### src/rtl/rom_loader_pkg.sv
// Shared types for the ROM download path: loader states, byte lanes and the
// packed memory word that travels through the write FIFO.
package rom_loader_pkg;

  typedef enum logic [1:0] {IDLE, LOAD, DRAIN} state_t;

  localparam int LANE_LO = 0;
  localparam int LANE_HI = 1;
  localparam logic [1:0] BE_FULL = 2'b11;

  // Widest word address carried in a FIFO entry; the top truncates to MEM_AW.
  localparam int ADDR_MAX_W = 24;

  typedef struct packed {
    logic [ADDR_MAX_W-1:0] addr;
    logic [15:0]           data;
    logic [1:0]            be;
  } word_t;

  // Drop one byte into the selected lane and raise that lane's enable.
  function automatic word_t merge_byte(input word_t w, input logic lane, input logic [7:0] b);
    word_t r;
    r = w;
    if (lane) begin
      r.data[8*LANE_HI +: 8] = b;
      r.be[LANE_HI]          = 1'b1;
    end else begin
      r.data[8*LANE_LO +: 8] = b;
      r.be[LANE_LO]          = 1'b1;
    end
    return r;
  endfunction

endpackage

### src/rtl/word_fifo.sv
// Synchronous FIFO with registered occupancy count. A pop in the same cycle
// as a push into a full FIFO frees the slot, so the push is kept.
module word_fifo #(
  parameter int WIDTH = 8,
  parameter int DEPTH = 4
) (
  input  logic                     clock,
  input  logic                     reset,
  input  logic                     push,
  input  logic [WIDTH-1:0]         din,
  input  logic                     pop,
  output logic [WIDTH-1:0]         dout,
  output logic                     full,
  output logic                     empty,
  output logic [$clog2(DEPTH):0]   count
);

  localparam int AW = $clog2(DEPTH);

  logic [WIDTH-1:0] mem [DEPTH];
  logic [AW-1:0]    wr_ptr, rd_ptr;
  logic             do_push, do_pop;

  assign empty   = (count == '0);
  assign full    = (count == (AW+1)'(DEPTH));
  assign do_pop  = pop && !empty;
  assign do_push = push && (!full || do_pop);
  assign dout    = mem[rd_ptr];

  always_ff @(posedge clock) begin
    if (reset) begin
      wr_ptr <= '0;
      rd_ptr <= '0;
      count  <= '0;
    end else begin
      if (do_push) wr_ptr <= wr_ptr + 1'b1;
      if (do_pop)  rd_ptr <= rd_ptr + 1'b1;
      count <= count + {{AW{1'b0}}, do_push} - {{AW{1'b0}}, do_pop};
    end
  end

  always_ff @(posedge clock) begin
    if (do_push) mem[wr_ptr] <= din;
  end

endmodule

### src/rtl/rom_download_ctrl.sv
// Packs the ioctl byte stream into 16-bit SDRAM writes with byte enables,
// queues them and hands them to memory over a req/ack handshake.
module rom_download_ctrl
  import rom_loader_pkg::*;
#(
  parameter logic [7:0]        ROM_INDEX  = 8'h00,
  parameter logic [24:0]       ROM_BYTES  = 25'h0400000,
  parameter int                MEM_AW     = 23,
  parameter logic [MEM_AW-1:0] BASE_WORD  = '0,
  parameter int                FIFO_DEPTH = 4
) (
  input  logic              clock,
  input  logic              reset,
  input  logic              ioctl_download,
  input  logic              ioctl_wr,
  input  logic [24:0]       ioctl_addr,
  input  logic [7:0]        ioctl_dout,
  input  logic [7:0]        ioctl_index,
  output logic              ioctl_wait,
  output logic              mem_req,
  output logic [MEM_AW-1:0] mem_addr,
  output logic [15:0]       mem_data,
  output logic [1:0]        mem_be,
  input  logic              mem_ack,
  output logic              busy,
  output logic              done,
  output logic              overflow
);

  localparam int CW = $clog2(FIFO_DEPTH) + 1;

  state_t          state, state_n;
  logic            dl_q, stg_vld, stg_vld_n, ovf_n, done_raw;
  word_t           stg, stg_n, push_word, head, fresh, merged;
  logic            push, pop, full, empty;
  logic [CW-1:0]   count;
  logic            dl_rise, dl_fall, idx_hit, accept;
  logic [MEM_AW-1:0] w_addr;
  logic            unused_addr;

  assign idx_hit = (ioctl_index == ROM_INDEX);
  assign dl_rise = ioctl_download && !dl_q;
  assign dl_fall = !ioctl_download && dl_q;
  assign accept  = (state == LOAD) && ioctl_wr && ioctl_download && idx_hit
                   && (ioctl_addr < ROM_BYTES);
  assign w_addr  = BASE_WORD + ioctl_addr[MEM_AW:1];
  assign pop     = mem_ack && !empty;

  always_ff @(posedge clock) begin
    if (reset) begin
      state    <= IDLE;
      dl_q     <= 1'b0;
      stg      <= '0;
      stg_vld  <= 1'b0;
      overflow <= 1'b0;
    end else begin
      state    <= state_n;
      dl_q     <= ioctl_download;
      stg      <= stg_n;
      stg_vld  <= stg_vld_n;
      overflow <= ovf_n;
    end
  end

  always_comb begin
    state_n   = state;
    stg_n     = stg;
    stg_vld_n = stg_vld;
    push      = 1'b0;
    push_word = stg;
    ovf_n     = overflow;
    done_raw  = 1'b0;
    fresh      = '0;
    fresh.addr = ADDR_MAX_W'(w_addr);
    fresh      = merge_byte(fresh, ioctl_addr[0], ioctl_dout);
    merged     = merge_byte(stg, ioctl_addr[0], ioctl_dout);
    unique case (state)
      IDLE: begin
        if (dl_rise && idx_hit) begin
          state_n = LOAD;
          ovf_n   = 1'b0;
        end
      end
      LOAD: begin
        if (dl_fall) begin
          // Flush whatever partial word is still staged.
          state_n   = DRAIN;
          push      = stg_vld;
          stg_vld_n = 1'b0;
        end else if (accept) begin
          if (!stg_vld) begin
            stg_n     = fresh;
            stg_vld_n = 1'b1;
          end else if (stg.addr == fresh.addr) begin
            if (merged.be == BE_FULL) begin
              push      = 1'b1;
              push_word = merged;
              stg_vld_n = 1'b0;
            end else begin
              stg_n = merged;
            end
          end else begin
            push  = 1'b1;
            stg_n = fresh;
          end
        end
      end
      DRAIN: begin
        if (empty) begin
          state_n  = IDLE;
          done_raw = 1'b1;
        end
      end
      default: state_n = IDLE;
    endcase
    if (push && full && !pop) ovf_n = 1'b1;
  end

  word_fifo #(
    .WIDTH ($bits(word_t)),
    .DEPTH (FIFO_DEPTH)
  ) u_fifo (
    .clock (clock),
    .reset (reset),
    .push  (push),
    .din   (push_word),
    .pop   (pop),
    .dout  (head),
    .full  (full),
    .empty (empty),
    .count (count)
  );

  assign busy       = (state != IDLE);
  assign done       = done_raw && !reset;
  // Threshold one below depth leaves room for the strobe already in flight.
  assign ioctl_wait = busy && (count >= CW'(FIFO_DEPTH - 1));
  assign mem_req    = !empty;
  assign mem_addr   = head.addr[MEM_AW-1:0];
  assign mem_data   = head.data;
  assign mem_be     = head.be;
  assign unused_addr = &{1'b0, head.addr};

endmodule

### config.mk
export PLATFORM = ihp-sg13g2
export DESIGN_NAME = rom_download_ctrl
export DESIGN_NICKNAME = d
export VERILOG_FILES = /design/src/rtl/rom_loader_pkg.sv /design/src/rtl/word_fifo.sv /design/src/rtl/rom_download_ctrl.sv
export SDC_FILE = /design/constraint.sdc
export NUM_CORES = 1
export LEC_CHECK = 0
export BUFFER_PORTS_ARGS = -buffer_cell sg13g2_buf_4
export CORE_MARGIN = 20
export CORE_UTILIZATION = 35
export CTS_BUF_LIST = sg13g2_buf_2
export CTS_CLUSTER_SIZE = 7
export DETAILED_ROUTE_END_ITERATION = 10
export SYNTH_ARGS = -nofsm -noshare
export SYNTH_HDL_FRONTEND = slang
export SYNTH_SLANG_ARGS = --single-unit
### constraint.sdc
create_clock -name clock -period 1.7 [get_ports clock]
set_clock_uncertainty 0.05 [all_clocks]
set_input_delay 0.17 -clock clock [delete_from_list [all_inputs] [get_ports clock]]
set_output_delay 0.17 -clock clock [all_outputs]
set_load 0.1 [all_outputs]
==> summary.md, run 1 <==
| Metric | Value |
|---|---|
| Yosys Warn Count | `1` |
| CTS sink count | `219` |
| Cell internal pwr | `7.84 mW` |
| Final Hold Viols | `0` |
| GRT Total Usage | `0.0636` |
| Tightest Pin Transition | `0.219 ns` |
| Avg Cell Area, Syn | `24.7 sq um` |
| Unique masters post-synth | `32` |
| Area grow syn2layout | `29.1%` |
| Design Area, Final | `25200 sq um` |
| Seq cells post-synth | `219` |
| Clock Latency Late Sink | `0.46 ns` |
| Drt total wl | `37.1 mm` |
| Starting DRC count in detailed routing | `311` |
| Total of max-cap violations | `0` |
| Register area share after synthesis | `0.550` |
| VDD IR max | `0.00717 V` |
| Max Freq | `566 MHz` |
| Worst Min Path Start | `ioctl_index[7]` |
| R2R Setup Slk | `-0.07 ns` |
| Place WS | `-0.102 ns` |
| Worst slew margin | `0.913` |
| RSZ-0062 raised after global routing | `yes` |
| FP Rows | `61` |
| WS Path Type | `register to register` |
| Final slew viol count | `0` |
| Ratio of cells with drive above 1 in the final layout | `0.212` |
| Cell Area, Synth | `19500 sq um` |
| Min-delay worst type | `input pin to register` |
| Pin count of the biggest net entering global routing | `9` |
| Critical Path AT | `2.00 ns` |
| Main synth FF type | `dfrbpq_1` |
| Gate power share | `0.028` |
| Reg2reg start | `merged[32]` |
| Vias in the first global route | `7717` |
| Worst EP required | `1.93 ns` |
| First drt pass iteration count | `4` |
| CTS tree | `done` |
| First-pass GRT wire length | `56.1 mm` |
| Most frequent cells in the layout | `tiehi, dfrbpq_1, mux2_1` |
| Tcrit/Tclk final | `1.04` |
| R2R Path End | `u_fifo.count[2]` |
| Crit-path max FO | `8` |
| Crit path time final | `1.77 ns` |
| Area after DPL | `22700 sq um` |
| Net Switching | `1.45 mW` |
| Switching Fraction | `0.156` |
| Dpl hpwl | `27.6 mm` |
| I/O Buffers | `91` |
| Worst-path clk slew | `0.06 ns` |
| Power per cell area | `369 nW/um^2` |
| Seq pwr share | `0.745` |
| WL/cell | `28.3 um` |
| Core Region | `54300 sq um` |
| Die ar. | `76200 sq um` |
| Htree depth | `3` |
| # DRC | `0` |
| WHS Path Cells | `7` |
| CP Launch Type | `register` |
| Hold Path End | `state[0]` |
| Num tapcells | `0` |
| ANT cells | `0` |
| Most common cell after layout, fill and taps aside | `tiehi` |
| Die height | `276 um` |
| Vias/cell | `5.47` |
| Cells after Synth | `788` |
| Crit end category | `register` |
| Nets | `1328` |
| # IOs | `92` |
| Post-DRT Antenna Nets | `0` |
| Vias after detailed routing | `7159` |
| Routability cong. | `0.473` |
| CTS Buf Count | `63` |
| Failing checks | `setup timing` |
| # setup viols final | `45` |
| Deepest clock path buffer count | `3` |
| Leakage power | `1990 nW` |
| Die Width | `276 um` |
| Clock power frac | `0.227` |
| Initial core utilization | `0.359` |
| GRT Residual Overflow | `0` |
| Setup WS post-layout | `-0.0662 ns` |
| Status | `finished with violations` |
| Max-fanout violation count | `0` |
| Root buffer selected by CTS | `buf_2` |
| Worst r2r path cells | `11` |
| Initial antenna violation count | `1` |
| Setup tns final | `-0.606 ns` |
## cell usage after synthesis, types with 5 or more instances
cell,n,area (sq um)
mux2_1,181,3280
dfrbpq_1,219,10700
xnor2_1,23,334
buf_8,11,259
nand2_1,51,370
o21ai_1,35,318
mux4_1,41,1560
nor2_1,12,87.1
nor2b_1,20,181
inv_1,18,98.0
buf_2,22,200
buf_4,5,72.6
nor3_1,7,63.5
buf_16,15,680
nor4_1,7,76.2
a21o_1,5,63.5
buf_1,29,210
a21oi_1,32,290
nand4_1,13,142
nand3_1,14,127
## worst max-delay path by stage
stage               slack (ns)             from  depth (start not counted)                 to
floorplan                -0.21  u_fifo.count[0]                          4               done
global placement         -0.08   ioctl_addr[13]                          9  u_fifo.mem[2][11]
detailed placement       -0.10   ioctl_addr[13]                          9   u_fifo.mem[2][4]
CTS                      -0.02         register                          4        mem_addr[4]
global route             -0.14       merged[40]                         11    u_fifo.count[2]
finish                   -0.07       merged[32]                         11    u_fifo.count[2]
## power by group through the flow
stage	clock network (mW)	logic (mW)	registers [mW]
global placement	0	0.187	7.04
floorplan	0	0.0866	7.04
global route	2.38	0.282	6.91
detailed placement	0	0.188	7.04
CTS	2.14	0.240	6.92
finish	2.11	0.256	6.93
## worst max-delay path, stage by stage, from the launching register on
cell,delay [ns]
dfrbpq_2,0.21
xnor2_1,0.09
nand4_1,0.20
buf_1,0.12
nor4_2,0.15
a221oi_1,0.12
buf_2,0.13
buf_1,0.09
buf_8,0.09
buf_2,0.09
and4_1,0.10
nor4_2,0.14
## through the flow
| step | cells | power, mW | util | hold slack [ns] |
|---|---|---|---|---|
| floorplan | 1006 | 7.13 | - | 0.210 |
| global placement | 1154 | 7.23 | 0.417 | 0.252 |
| detailed placement | 1154 | 7.23 | 0.417 | 0.260 |
| CTS | 1289 | 9.30 | 0.444 | 0.0142 |
| global route | 1309 | 9.57 | 0.463 | 0.0139 |
| finish | 1309 | 9.29 | 0.463 | 0.0682 |
## state kept, by name, summed over array words and instances (netlist names), named ones only
register and count:
u_fifo.count 3, overflow 1, dl_q 1, stg_vld 1
u_fifo.rd_ptr 2, merged 23, u_fifo.mem 164, state 2
u_fifo.wr_ptr 2, stg 18
## area by class of cell
cell class	count	area, sq um
Fill cell	3080	29200
Sequential cell	219	10700
Multi-Input combinational cell	468	7330
Timing Repair Buffer	293	4660
Tie cell	219	1590
Clock buffer	65	590
Clock inverter	27	154
Inverter	18	98.0
## what timing repair did
action / CTS / global route
hold endpoints to repair: 50 / 1
pin swaps: 16 / 23
endpoints found under the setup margin: 92 / 245
resized for setup: 19 / 88
setup buffers: 10 / 22
hold buffers: 33 / 1
## logic make-up (layout without fill, tap and decap cells)
| family | Yosys count | in the layout | synth area share |
|---|---|---|---|
| buffers and inverters | 100 | 403 | 0.0780 |
| muxes | 222 | 222 | 0.249 |
| other | 1 | 219 | 0.000372 |
| DFF | 219 | 219 | 0.550 |
| xor gates and xnor gates | 25 | 25 | 0.0186 |
| AOI/OAI and AO/OA | 74 | 74 | 0.0357 |
| and+or+nand+nor | 147 | 147 | 0.0685 |
## layer usage
metal	wire length (um)	GRT usage
Metal2	20700	0.162
Metal3	15500	0.0989
Metal4	916	0.000169
Metal5	0	0
Note: power is estimated with default switching activity, not from simulation.
==> inputs of run 2 (changes only) <==
- CORE_ASPECT_RATIO: not set -> 0.5
- SETUP_SLACK_MARGIN: not set -> 0.05
==> summary.md, run 2 (synthesis results as in run 1) <==
| Metric | Value |
|---|---|
| Seq pwr share | `0.749 (+0.004)` |
| GRT Residual Overflow | `0 (unchanged)` |
| Pin count of the biggest net entering global routing | `9 (unchanged)` |
| Crit end category | `register` |
| Setup tns final | `-4.34 ns (-3.73 ns)` |
| Leakage power | `2000 nW (+0.20%)` |
| Tcrit/Tclk final | `1.06 (+0.0247)` |
| Starting DRC count in detailed routing | `265 (-15%)` |
| Die height | `207 um (-25%)` |
| VDD IR max | `0.00329 V (-54%)` |
| Clock power frac | `0.223 (-0.004)` |
| Hold Path End | `state[0]` |
| Biggest register | `u_fifo.mem` |
| Num tapcells | `0 (unchanged)` |
| WHS Path Cells | `7 (unchanged)` |
| Gate power share | `0.028 (about the same)` |
| Status | `finished with violations` |
| Net Switching | `1.40 mW (-3.2%)` |
| Failing checks | `setup timing` |
| RSZ-0062 raised after global routing | `yes` |
| Worst EP required | `1.97 ns (+0.04 ns)` |
| Switching Fraction | `0.152 (-0.00395)` |
| Cell internal pwr | `7.83 mW (-0.20%)` |
| Root buffer selected by CTS | `buf_2` |
| Crit path time final | `1.81 ns (+0.0420 ns)` |
| Min Hold Slack | `0.0475 ns (-0.0208 ns)` |
| Clock Latency Late Sink | `0.46 ns (about the same)` |
| Routability cong. | `0.454 (-4.0%)` |
| Post-DRT Antenna Nets | `0 (unchanged)` |
| ANT cells | `0 (unchanged)` |
| Htree depth | `3 (unchanged)` |
| Most common cell after layout, fill and taps aside | `tiehi` |
| Top Metal Used | `Metal4` |
| Tightest Pin Transition | `0.350 ns (+0.131 ns)` |
| Worst Min Path Start | `ioctl_index[0]` |
| Vias/cell | `5.41 (-1.1%)` |
| R2R Path End | `u_fifo.mem[3][16]` |
| Metal2 wire length | `21.6 mm (+4.1%)` |
| Max Freq | `553 MHz (-2.3%)` |
| Max-fanout violation count | `0 (unchanged)` |
| WL/cell | `27.6 um (-2.7%)` |
| # IOs | `92 (unchanged)` |
| Deepest clock path buffer count | `3 (unchanged)` |
| Crit-path max FO | `5 (-3)` |
| Max reg flops | `164 (unchanged)` |
| FP Rows | `43 (-30%)` |
| Core Region | `54200 sq um (-0.22%)` |
| Nets | `1319 (-0.68%)` |
| Min-delay worst type | `input pin to register` |
| Power per cell area | `370 nW/um^2 (+0.30%)` |
| Vias after detailed routing | `7050 (-1.5%)` |
| Die ar. | `77300 sq um (+1.5%)` |
| I/O Buffers | `91 (unchanged)` |
| Dpl hpwl | `26.8 mm (-2.6%)` |
| Area grow syn2layout | `27.9%` |
| CTS Buf Count | `58 (-7.9%)` |
| Area after DPL | `22400 sq um (-0.98%)` |
| Worst r2r path cells | `9 (-2)` |
| Setup WS post-layout | `-0.108 ns (-0.0420 ns)` |
| Die Width | `374 um (+35%)` |
| Design Area, Final | `24900 sq um (-0.97%)` |
| Reg2reg start | `merged[29]` |
| # setup viols final | `134 (+200%)` |
| Most frequent cells in the layout | `tiehi, dfrbpq_1, mux2_1` |
| R2R Setup Slk | `-0.11 ns (-0.04 ns)` |
| First-pass GRT wire length | `54.5 mm (-2.9%)` |
| WS Path Type | `register to register` |
| Worst-path clk slew | `0.06 ns (about the same)` |
| Final slew viol count | `0 (unchanged)` |
| CP Launch Type | `register` |
| Initial core utilization | `0.360 (+0.000792)` |
| First drt pass iteration count | `4 (unchanged)` |
| Metal4 Routed Length | `596 um (-35%)` |
| Worst slew margin | `0.861 (-0.0522)` |
| Critical Path AT | `2.08 ns (+0.08 ns)` |
| Metal3 WL post-DR | `13.8 mm (-11%)` |
| Vias in the first global route | `7672 (-0.58%)` |
| CTS tree | `done` |
| Ratio of cells with drive above 1 in the final layout | `0.198 (-0.0136)` |
| # DRC | `0 (unchanged)` |
| Final Hold Viols | `0 (unchanged)` |
| Drt total wl | `35.9 mm (-3.2%)` |
| Total of max-cap violations | `0 (unchanged)` |
| GRT Total Usage | `0.0601 (-0.00353)` |
| Initial antenna violation count | `0 (-1)` |
| CTS sink count | `219 (unchanged)` |
## run 2: cell count changes in the layout (fill, tap and decap cells not counted), sizes merged
cell / delta
buf: -5
inv: -2
dlygate4sd3: +1
## run 2: through the flow
step / setup WS (ns) / util / std cells / power, mW
2_1_floorplan: -0.206 / - / 1006 / 7.13
3_3_place_gp: -0.168 / 0.414 / 1146 / 7.23
3_5_place_dp: -0.172 / 0.414 / 1146 / 7.23
4_1_cts: -0.0504 / 0.451 / 1280 / 9.25
5_1_grt: -0.197 / 0.460 / 1303 / 9.49
6_report: -0.108 / 0.460 / 1303 / 9.23
## run 2: final cells by class
cell class                      instances  area, sq um
Clock buffer                           65          590
Clock inverter                         25          138
Fill cell                            3077        29300
Inverter                               18         98.0
Multi-Input combinational cell        468         7320
Sequential cell                       219        10700
Tie cell                              219         1590
Timing Repair Buffer                  289         4470
## run 2: how the worst max path moves through the flow
stage                         start           endpoint  slack [ns]
finish                   merged[29]  u_fifo.mem[3][16]       -0.11
global route             merged[37]  u_fifo.mem[2][11]       -0.20
CTS                      merged[40]  u_fifo.mem[2][28]       -0.05
detailed placement   ioctl_addr[15]  u_fifo.mem[1][14]       -0.17
global placement     ioctl_addr[22]  u_fifo.mem[2][17]       -0.17
floorplan           u_fifo.count[0]               done       -0.21
## run 2: timing repair
action / 4_1_cts / 5_1_grt
pin swaps: 11 / 11
setup buffers: 10 / 22
hold endpoints to repair: 49 / 1
endpoints found under the setup margin: 193 / 243
hold buffers: 34 / 1
resized for setup: 72 / 34
## run 2: power by group through the flow
stage | logic, mW | clock network [mW] | registers, mW
floorplan | 0.0866 | 0 | 7.04
global placement | 0.191 | 0 | 7.04
detailed placement | 0.193 | 0 | 7.04
CTS | 0.244 | 2.09 | 6.92
global route | 0.279 | 2.31 | 6.90
finish | 0.254 | 2.06 | 6.92
## run 2: routing by layer
| metal | track usage | vias to the layer above |
|---|---|---|
| Metal1 | - | 3790 |
| Metal2 | 0.160 | 3181 |
| Metal3 | 0.0876 | 79 |
| Metal4 | 0.000444 | 0 |
| Metal5 | 0 | - |
## run 2: worst max-delay path, stage by stage, from the launching register on
cell and delay, ns:
dfrbpq_1 0.20, xnor2_1 0.14, nand4_1 0.18, buf_1 0.11, or4_1 0.27, nor4_2 0.14, buf_4 0.16, buf_8 0.09
mux2_2 0.20, mux2_1 0.13
==> inputs of run 3 (changes only) <==
==> constraint.sdc (replaced) <==
create_clock -name clock -period 1.7 [get_ports clock]
set_clock_uncertainty 0.05 [all_clocks]
set_input_delay 0.255 -clock clock [delete_from_list [all_inputs] [get_ports clock]]
set_output_delay 0.255 -clock clock [all_outputs]
set_load 0.1 [all_outputs]
==> summary.md, run 3 (synthesis results as in run 1) <==
| Metric | Value |
|---|---|
| Status | `finished with violations` |
| Failing checks | `setup timing` |
| Deepest clock path buffer count | `3 (unchanged)` |
| Dpl hpwl | `26.8 mm (about the same)` |
| Metal2 wire length | `22.0 mm (+2.2%)` |
| Place WS | `-0.210 ns (-0.0375 ns)` |
| # setup viols final | `7 (-95%)` |
| Max Freq | `581 MHz (+5.0%)` |
| # DRC | `0 (unchanged)` |
| CP Launch Type | `register` |
| Metal4 Routed Length | `525 um (-12%)` |
| Final slew viol count | `0 (unchanged)` |
| Crit path max-delay family | `buffers and inverters` |
| Worst r2r path cells | `11 (+2)` |
| CTS sink count | `219 (unchanged)` |
| Drt total wl | `36.2 mm (+0.82%)` |
| Htree depth | `3 (unchanged)` |
| Clock Latency Late Sink | `0.44 ns (-0.02 ns)` |
| GRT Residual Overflow | `0 (unchanged)` |
| Max reg flops | `164 (unchanged)` |
| Vias in the first global route | `7634 (-0.50%)` |
| Max-fanout violation count | `0 (unchanged)` |
| Starting DRC count in detailed routing | `270 (+1.9%)` |
| Most common cell after layout, fill and taps aside | `tiehi` |
| Multi-input logic area | `7330 sq um (+0.15%)` |
| Worst-path clk slew | `0.06 ns (about the same)` |
| Biggest register | `u_fifo.mem` |
| Core Region | `54200 sq um (unchanged)` |
| Crit path cell chain | `xnor2_1, nand4_1, buf_1, nor4_2, a221oi_1, buf_2, nand4_1, buf_2, buf_4, buf_8, mux2_1` |
| Initial core utilization | `0.360 (unchanged)` |
| # IOs | `92 (unchanged)` |
| Reg2reg start | `merged[34]` |
| Die height | `207 um (unchanged)` |
| Critical Path AT | `1.97 ns (-0.11 ns)` |
| FP Rows | `43 (unchanged)` |
| Critical Path Source | `merged[34]` |
| Min-delay worst type | `input pin to register` |
| Crit path time final | `1.72 ns (-0.0861 ns)` |
| Setup WS post-layout | `-0.0222 ns (+0.0861 ns)` |
| Reg area | `10700 sq um (about the same)` |
| Vias/cell | `5.42 (+0.13%)` |
| R2R Path End | `u_fifo.mem[2][31]` |
| Vias after detailed routing | `7059 (+0.13%)` |
| Total of max-cap violations | `0 (unchanged)` |
| WS Path Type | `register to register` |
| Top Metal Used | `Metal4` |
| Fin util | `0.466 (+0.00616)` |
| First-pass GRT wire length | `54.8 mm (+0.53%)` |
| Nets | `1330 (+0.83%)` |
| Area grow syn2layout | `29.6%` |
| Final std cells w/o fill | `1303 (unchanged)` |
| WL/cell | `27.8 um (+0.82%)` |
| I/O Buffers | `91 (unchanged)` |
| Routability cong. | `0.453 (-0.26%)` |
| Num tapcells | `0 (unchanged)` |
| Power per cell area | `360 nW/um^2 (-2.7%)` |
| Min Hold Slack | `0.0864 ns (+0.0389 ns)` |
| Die Width | `374 um (unchanged)` |
| Tcrit/Tclk final | `1.01 (-0.0506)` |
| Fillers | `3029 (-1.6%)` |
| Leakage power | `2000 nW (about the same)` |
| RSZ-0062 raised after global routing | `yes` |
| ANT cells | `0 (unchanged)` |
| Ratio of cells with drive above 1 in the final layout | `0.197 (-0.000767)` |
| Crit-path max FO | `6 (+1)` |
| VDD IR max | `0.00450 V (+37%)` |
| Crit end category | `register` |
| Pin count of the biggest net entering global routing | `9 (unchanged)` |
| Max stage delay on crit path | `0.20 ns (-0.07 ns)` |
| Metal3 WL post-DR | `13.7 mm (-0.85%)` |
| Tightest Pin Transition | `0.199 ns (-0.151 ns)` |
| Worst slew margin | `0.921 (+0.0601)` |
| Initial antenna violation count | `0 (unchanged)` |
| CTS tree | `done` |
| R2R Setup Slk | `-0.02 ns (+0.09 ns)` |
| CTS Buf Count | `57 (-1.7%)` |
| First drt pass iteration count | `4 (unchanged)` |
| Worst EP required | `1.95 ns (-0.02 ns)` |
| Bufs and invs on worst path | `5 (+2)` |
| GRT Total Usage | `0.0604 (+0.000282)` |
| Crit path to | `u_fifo.mem[2][31]` |
| Worst path slowest cell | `dfrbpq_1` |
| Die ar. | `77300 sq um (unchanged)` |
| Root buffer selected by CTS | `buf_2` |
| Most frequent cells in the layout | `tiehi, dfrbpq_1, mux2_1` |
| Post-DRT Antenna Nets | `0 (unchanged)` |
| WP depth | `11 (+2)` |
| Final Hold Viols | `0 (unchanged)` |
| DP Cell Count | `1162 (+1.4%)` |
[run 3: cell count changes in the layout (fill, tap and decap cells not counted), sizes merged]
cell and delta:
buf +7, inv -4, dlygate4sd3 -3
[run 3: worst min path at each step]
stage / slack (ns) / cells after the start / startpoint / to
after global placement: 0.26 / 2 / overflow / overflow
after CTS: 0.003 / 3 / mem_ack / u_fifo.count[1]
final: 0.09 / 6 / ioctl_index[5] / state[0]
after global routing: 0.02 / 6 / ioctl_index[5] / state[0]
after floorplan: 0.23 / 1 / state[1] / state[0]
after detailed placement: 0.26 / 1 / u_fifo.mem[1][6] / u_fifo.mem[1][6]
[run 3: tightest hold or removal path, stage by stage]
cell     delay [ns]
buf_4          0.06
nor2b_1        0.04
nand3_1        0.04
nor2_1         0.04
a21oi_1        0.05
nor3_1         0.04
[run 3: per-layer routing]
metal   vias up  GRT usage
Metal5        -          0
Metal2     3178      0.161
Metal3       76     0.0881
Metal4        0          0
Metal1     3805          -
[run 3: cell type report]
cell class | instances | area share
Inverter | 18 | 0.00388
Clock inverter | 21 | 0.00452
Multi-Input combinational cell | 468 | 0.290
Timing Repair Buffer | 301 | 0.193
Sequential cell | 219 | 0.425
Clock buffer | 57 | 0.0205
Tie cell | 219 | 0.0629
[run 3: what timing repair did]
| item | 4_1_cts | 5_1_grt |
|---|---|---|
| resized for setup | 76 | 69 |
| endpoints found under the setup margin | 187 | 244 |
| endpoints found under the hold margin | 33 | 10 |
| cloned | 0 | 0 |
| hold buffers | 24 | 8 |
| pin swaps | 14 | 14 |
| setup buffers | 19 | 13 |
[run 3: power by group]
| group | internal [mW] | switching (mW) |
|---|---|---|
| Combinational | 0.116 | 0.136 |
| Sequential | 6.92 | 0.000580 |
| Clock | 0.695 | 1.24 |
[run 3: per-stage QoR]
step	total power [mW]	TNS, ns	cell area [sq um]
floorplan	7.13	-0.291	21100
detailed placement	7.23	-24.47	22500
global route	9.38	-13.37	25300
finish	9.11	-0.0605	25300
global placement	7.23	-24.46	22500
CTS	9.11	0	24400
